===== config.mk =====
export PLATFORM = asap7
export DESIGN_NAME = reg_file_sb_flat
export DESIGN_NICKNAME = d
export VERILOG_FILES = /design/src/rtl/reg_file_sb_if.sv /design/src/rtl/reg_file_sb.sv /design/src/flat_wrapper.sv
export SDC_FILE = /design/constraint.sdc
export NUM_CORES = 2
export LEC_CHECK = 0
export ABC_CLOCK_PERIOD_IN_PS = 500
export BUFFER_PORTS_ARGS = -buffer_cell BUFx2_ASAP7_75t_R
export CELL_PAD_IN_SITES_DETAIL_PLACEMENT = 0
export CELL_PAD_IN_SITES_GLOBAL_PLACEMENT = 1
export CORE_MARGIN = 1.5
export CORE_UTILIZATION = 52
export CORNER = TC
export CTS_CLUSTER_SIZE = 8
export DETAILED_ROUTE_END_ITERATION = 16
export PLACE_DENSITY = 0.81
export SLEW_MARGIN = 20
export SYNTH_ARGS = -nofsm -noshare
export SYNTH_HDL_FRONTEND = slang
export SYNTH_SLANG_ARGS = --single-unit

===== constraint.sdc =====
# times in ps, capacitances in fF
create_clock -name clk -period 500 [get_ports clk]
set_clock_uncertainty 15 [all_clocks]
set_input_delay 100 -clock clk [delete_from_list [all_inputs] [get_ports clk]]
set_output_delay 100 -clock clk [all_outputs]
set_load 5 [all_outputs]

===== src/rtl/reg_file_sb_if.sv =====
// Register-file bus bundle: read ports, write port, issue/scoreboard strobe, clear control, monitor tap.
// Carries no state; the master drives requests and the slave returns read data, busy flags and status.
interface reg_file_sb_if #(
   parameter int ADDRESS_WIDTH = 5,
   parameter int DATA_WIDTH    = 32,
   parameter int NUM_RD        = 2
);
   logic [NUM_RD*ADDRESS_WIDTH-1:0] rd_addr;
   logic [NUM_RD*DATA_WIDTH-1:0]    rd_data;
   logic [NUM_RD-1:0]               rd_busy;
   logic                            we;
   logic [ADDRESS_WIDTH-1:0]        wa;
   logic [DATA_WIDTH-1:0]           wd;
   logic                            iss_valid;
   logic [ADDRESS_WIDTH-1:0]        iss_addr;
   logic                            clr_req;
   logic                            clr_busy;
   logic [DATA_WIDTH-1:0]           mon_data;

   modport master (
      output rd_addr, we, wa, wd, iss_valid, iss_addr, clr_req,
      input  rd_data, rd_busy, clr_busy, mon_data
   );

   modport slave (
      input  rd_addr, we, wa, wd, iss_valid, iss_addr, clr_req,
      output rd_data, rd_busy, clr_busy, mon_data
   );
endinterface


===== src/rtl/reg_file_sb.sv =====
// Register file with per-register busy scoreboard, write-through read bypass and sequential clear.
// Reads are combinational, writes land on the next edge; nothing stalls, but writes/issues are dropped while clr_busy.
module reg_file_sb #(
   parameter int ADDRESS_WIDTH = 5,
   parameter int DATA_WIDTH    = 32,
   parameter int NUM_RD        = 2,
   parameter int MON_REG       = 10
) (
   input  logic         clk,
   input  logic         rst_n,
   reg_file_sb_if.slave bus
);
   localparam int NREG = 2**ADDRESS_WIDTH;
   localparam logic [ADDRESS_WIDTH-1:0] LAST_IDX = ADDRESS_WIDTH'(NREG - 1);
   localparam logic [ADDRESS_WIDTH-1:0] MON_IDX  = ADDRESS_WIDTH'(MON_REG);
   localparam logic [ADDRESS_WIDTH-1:0] FIRST_IDX = ADDRESS_WIDTH'(1);

   typedef enum logic {IDLE, CLEAR} state_t;

   state_t                   state;
   logic [ADDRESS_WIDTH-1:0] clr_ptr;
   logic                     clr_busy_q;
   logic [DATA_WIDTH-1:0]    regs [NREG];
   logic [NREG-1:0]          busy;
   logic [DATA_WIDTH-1:0]    mon_q;
   logic [DATA_WIDTH-1:0]    mon_next;
   logic [NUM_RD*DATA_WIDTH-1:0] rd_data_c;
   logic [NUM_RD-1:0]        rd_busy_c;
   logic                     wr_acc;
   logic                     iss_acc;

   // Register 0 is hard-wired: address 0 never writes, never issues.
   assign wr_acc  = bus.we && (bus.wa != '0) && !clr_busy_q;
   assign iss_acc = bus.iss_valid && (bus.iss_addr != '0) && !clr_busy_q;

   always_ff @(posedge clk or negedge rst_n) begin
      if (!rst_n) begin
         state      <= IDLE;
         clr_ptr    <= FIRST_IDX;
         clr_busy_q <= 1'b0;
      end else begin
         case (state)
            IDLE: begin
               if (bus.clr_req) begin
                  state      <= CLEAR;
                  clr_ptr    <= FIRST_IDX;
                  clr_busy_q <= 1'b1;
               end
            end
            CLEAR: begin
               if (clr_ptr == LAST_IDX) begin
                  state      <= IDLE;
                  clr_ptr    <= FIRST_IDX;
                  clr_busy_q <= 1'b0;
               end else begin
                  clr_ptr <= clr_ptr + FIRST_IDX;
               end
            end
            default: begin
               state      <= IDLE;
               clr_ptr    <= FIRST_IDX;
               clr_busy_q <= 1'b0;
            end
         endcase
      end
   end

   always_ff @(posedge clk or negedge rst_n) begin
      if (!rst_n) begin
         for (int i = 0; i < NREG; i++) regs[i] <= '0;
      end else begin
         for (int i = 0; i < NREG; i++) begin
            if (clr_busy_q && (clr_ptr == ADDRESS_WIDTH'(i)))
               regs[i] <= '0;
            else if (wr_acc && (bus.wa == ADDRESS_WIDTH'(i)))
               regs[i] <= bus.wd;
         end
      end
   end

   // Issue is applied after the write clear so a same-cycle write+issue leaves the bit set.
   always_ff @(posedge clk or negedge rst_n) begin
      if (!rst_n) begin
         busy <= '0;
      end else begin
         for (int i = 0; i < NREG; i++) begin
            if (clr_busy_q && (clr_ptr == ADDRESS_WIDTH'(i)))
               busy[i] <= 1'b0;
            else if (iss_acc && (bus.iss_addr == ADDRESS_WIDTH'(i)))
               busy[i] <= 1'b1;
            else if (wr_acc && (bus.wa == ADDRESS_WIDTH'(i)))
               busy[i] <= 1'b0;
         end
      end
   end

   always_comb begin
      logic [ADDRESS_WIDTH-1:0] ra;
      ra        = '0;
      rd_data_c = '0;
      rd_busy_c = '0;
      for (int k = 0; k < NUM_RD; k++) begin
         ra = bus.rd_addr[k*ADDRESS_WIDTH +: ADDRESS_WIDTH];
         if (ra == '0) begin
            rd_data_c[k*DATA_WIDTH +: DATA_WIDTH] = '0;
            rd_busy_c[k] = 1'b0;
         end else if (wr_acc && (bus.wa == ra)) begin
            rd_data_c[k*DATA_WIDTH +: DATA_WIDTH] = bus.wd;
            rd_busy_c[k] = 1'b0;
         end else begin
            rd_data_c[k*DATA_WIDTH +: DATA_WIDTH] = regs[ra];
            rd_busy_c[k] = busy[ra];
         end
      end
   end

   always_comb begin
      mon_next = regs[MON_IDX];
      if (wr_acc && (bus.wa == MON_IDX)) mon_next = bus.wd;
   end

   always_ff @(posedge clk or negedge rst_n) begin
      if (!rst_n) mon_q <= '0;
      else        mon_q <= mon_next;
   end

   assign bus.rd_data  = rd_data_c;
   assign bus.rd_busy  = rd_busy_c;
   assign bus.clr_busy = clr_busy_q;
   assign bus.mon_data = mon_q;
endmodule


===== src/flat_wrapper.sv =====
// flat-port wrapper written by rule: the top's interface ports become plain ports
module reg_file_sb_flat 
#(
   parameter int ADDRESS_WIDTH = 5,
   parameter int DATA_WIDTH    = 32,
   parameter int NUM_RD        = 2,
   parameter int MON_REG       = 10
)
  (clk, rst_n, bus_rd_addr, bus_we, bus_wa, bus_wd, bus_iss_valid, bus_iss_addr, bus_clr_req, bus_rd_data, bus_rd_busy, bus_clr_busy, bus_mon_data);
  reg_file_sb_if #(.ADDRESS_WIDTH(ADDRESS_WIDTH), .DATA_WIDTH(DATA_WIDTH), .NUM_RD(NUM_RD)) bus_i ();
  input  logic clk;
  input  logic rst_n;
  input wire logic [$bits(bus_i.rd_addr)-1:0] bus_rd_addr;
  input wire logic [$bits(bus_i.we)-1:0] bus_we;
  input wire logic [$bits(bus_i.wa)-1:0] bus_wa;
  input wire logic [$bits(bus_i.wd)-1:0] bus_wd;
  input wire logic [$bits(bus_i.iss_valid)-1:0] bus_iss_valid;
  input wire logic [$bits(bus_i.iss_addr)-1:0] bus_iss_addr;
  input wire logic [$bits(bus_i.clr_req)-1:0] bus_clr_req;
  output wire logic [$bits(bus_i.rd_data)-1:0] bus_rd_data;
  output wire logic [$bits(bus_i.rd_busy)-1:0] bus_rd_busy;
  output wire logic [$bits(bus_i.clr_busy)-1:0] bus_clr_busy;
  output wire logic [$bits(bus_i.mon_data)-1:0] bus_mon_data;
  assign bus_i.rd_addr = bus_rd_addr;
  assign bus_i.we = bus_we;
  assign bus_i.wa = bus_wa;
  assign bus_i.wd = bus_wd;
  assign bus_i.iss_valid = bus_iss_valid;
  assign bus_i.iss_addr = bus_iss_addr;
  assign bus_i.clr_req = bus_clr_req;
  assign bus_rd_data = bus_i.rd_data;
  assign bus_rd_busy = bus_i.rd_busy;
  assign bus_clr_busy = bus_i.clr_busy;
  assign bus_mon_data = bus_i.mon_data;
  reg_file_sb #(.ADDRESS_WIDTH(ADDRESS_WIDTH), .DATA_WIDTH(DATA_WIDTH), .NUM_RD(NUM_RD), .MON_REG(MON_REG)) u_core (.clk(clk), .rst_n(rst_n), .bus(bus_i));
endmodule

==> results.md <==
- Synth unique cells: 39
- VDD IR-drop max: 9000 uV
- Core area: about 1900 um2
- M4 WL: 8150 um
- Final wirelength: 37,800 um
- Leakage power figure: between 900 and 1000 nW
- Largest area contributor in the synthesized netlist: DFFASRHQNx1
- Post-Layout Cell Count: 9,095
- 1st-iter DRT viols: 3,271
- Ys Warns: 1
- Hold Crit Class: primary input to flop
- Die width: 46.5 um
- Total power: 12.2 mW
- Core Util, Final: slightly above 60%
- Share of cells above drive strength 1: 29.9%
- Tcrit/Tclk final: 112%
- Wire length on M2: 10,000 um
- Actual slew at the worst max-slew pin: 277 ps
- DRC: 0
- Synthesized flop and latch total: 1,094
- RSZ-0062 raised after global routing: yes
- Skew-Pair Late Insertion Delay: around 120 ps
- Clock tree buffer depth: 3
- Clock transition at path regs: around 11 ps
- Vias in the first global route: 71,800
- F_max: ~1800 MHz
- DP Cell Count: 8,805
- Rel. slew slack: between 10% and 20%
- Grt total ovfl: 0
- Worst Slack Setup Final: -61.8 ps
- H-tree Lvls: 4
- Remaining antenna violation count: 0
- Outcome: finished, violations left
- Power per cell area: between 10,000 and 15,000 nW/um2
- GRT Util Overall: 19.8%
- Tmin final: 562 ps
- Num CTS Buffers: 154
- Detail Route M3 WL: ~18,000 um
- Antenna diodes: 0
- Final Hold Viols: 0
- CP max FO: 17
- Die area: ~2200 um2
- Failing checks: negative setup slack
- I/O Buffers: 155
- Crit path kind: primary input to output pin
- Post-DP HPWL: 24,500 um
- RePlAce Congestion: 0.647
- Via count: 87,800
- # setup viols final: 66
- Register area share after synthesis: 42.1%
- Number of cell rows: 160
- Clk sink count: 1,094
- Highest metal used: M7
- Avg Inst Size Synth: about 0.13 um2
- Final Slew Violations: 0
- CTS tree: built
- Vias per inst: 9.66
- Cell area after synthesis: 984 um2
- Largest net degree at the start of global routing: 97
- Die Y: 46.5 um
- Critical Path End Type: output pin
- Top cell type's share of synthesized area: 42.1%
- Crit path arrival time: 447 ps
- 1st-pass router iterations: 6
- Synth-to-Final Area Change: 18.5%
- Critical path data required time: 385 ps
- Nets: 8,738
- Dpl cell area: 1060 um2
- Max-cap violations: 0
- Largest cells by area after synthesis: DFFASRHQNx1 (42%), OA211x2 (12%), NAND2x1 (8.1%)
- Io pins: 156
- WL/cell: 4.16 um
- Initial Util: roughly 52%
- CTS root buf: BUFx16f
- Crit start category: primary input
- Hold WS: between 10 and 15 ps
- First-pass GRT wire length: between 50,000 and 60,000 um
- Synth Instances: 7,347
- Post-route cell area: between 1000 and 1500 um2
[Yosys cell counts (all sizes together)]
master     count
OA31          10
AO32         513
AO21         491
NOR2         182
OAI21          1
OR2            7
OR4          100
AO33           2
AND4           5
NAND2        917
OA21         245
AO22         359
AOI22         22
AO222         20
TIEHI          1
OA33           7
DFFASRHQN   1094
AND3          93
AO221         30
NOR3           1
BUF          815
AOI21         11
AND5           4
OR5            9
AND2         151
OR3          148
OA211       1017
AOI211        21
INV         1061
XNOR2         10
[worst max-delay path, cell delays in order]
cell	delay [ps]
BUFx12f	16
BUFx6f	30
INVx3	11
AND3x4	34
BUFx6f	24
BUFx4f	22
AO221x1	33
OR4x1	43
OA211x2	39
AO21x2	37
BUFx6f	27
[registers in the layout (all words and copies together), names as in the netlist]
register	flops
u_core.state	1
u_core.regs	1024
u_core.clr_ptr	5
u_core.busy	31
u_core.bus.clr_busy	1
u_core.bus.mon_data	32
[layout make-up]
type | instances | area [um2]
tie | 1094 | 47.9
tap | 401 | 11.7
clock inverter | 6 | 1.57
clock buffer | 163 | 70.9
inverter | 1061 | 47.1
sequential | 1094 | 415
timing repair buffer | 900 | 112
multi-input combinational | 4376 | 460
fill | 9768 | 712
[layer usage]
layer  up-vias  GRT usage, %
M1       27600             -
M2       48200          42.7
M3       10700          39.4
M4        1226          10.2
M5          58          5.51
M6           2        0.0705
M7           -        0.0944
[through the flow]
stage / worst slack (ps) / TNS, ps
after floorplan: 37.7 / 0
after global placement: -78.2 / -3475
after detailed placement: -76.7 / -3429
after CTS: -68.9 / -3062
after global routing: -65.0 / -3146
final: -61.8 / -2975
[logic make-up after synthesis]
group | count (synthesis) | synth area share [%]
other cells | 1 | 0.00444
flops | 1094 | 42.1
compound gates | 2749 | 31.8
buf+inv | 1876 | 11.3
simple gates | 1617 | 14.6
xor+xnor | 10 | 0.163
[where the power goes]
group / total (mW) / switching [mW] / internal [mW]
clock network: 4.45 / 1.22 / 3.23
registers: 3.94 / 0.675 / 3.27
logic: 3.77 / 1.90 / 1.87
total: 12.2 / 3.80 / 8.37
[placed cells by master (no fill, tap or decap), drive strengths merged]
cell type  netlist  layout
AOI22           22      22
AO222           20      20
NOR2           182     182
AND5             4       4
OA33             7       7
AOI21           11      11
NAND2          917     917
BUF            815    1063
OR2              7       7
AND4             5       5
NOR3             1       1
XNOR2           10      10
AOI211          21      21
INV           1061    1063
OR3            148     148
OA211         1017    1017
OA21           245     245
AO32           513     513
AO33             2       2
AND3            93      93
OR4            100     100
OA31            10      10
DFFASRHQN     1094    1094
TIEHI            1    1094
AO21           491     491
CKINVDC          0       4
AND2           151     151
OAI21            1       1
AO221           30      30
AO22           359     359
OR5              9       9
[path summary, 6_finish.rpt]
| path | from | end | slack (ps) | cells after the start |
|---|---|---|---|---|
| max | bus_rd_addr[6] | bus_rd_data[32] | -62 | 11 |
| min | bus_wd[1] | u_core.regs[513]$_DFFE_PN0P_ | 14 | 2 |
| max reg2reg | u_core.bus.clr_busy$_DFFE_PN0P_ | u_core.regs[484]$_DFFE_PN0P_ | 52 | 6 |
| min reg2reg | u_core.regs[697]$_DFF_PN0_ | u_core.bus.mon_data[25]$_DFF_PN0_ | 44 | 2 |
| max in group asynchronous | rst_n | u_core.bus.mon_data[4]$_DFF_PN0_ | 266 | 4 |
| min in group asynchronous | rst_n | u_core.regs[60]$_DFFE_PN0P_ | 19 | 3 |
[what timing repair did]
| item | in CTS | in global routing |
|---|---|---|
| pin swaps | 58 | 98 |
| setup buffers | 26 | 66 |
| gates resized for setup | 297 | 184 |
| gates cloned | 12 | 19 |
| hold endpoints to repair | 27 | 0 |
| hold buffers | 4 | 0 |
| setup endpoints to repair | 66 | 66 |
Power figures use the tool's default switching activity.
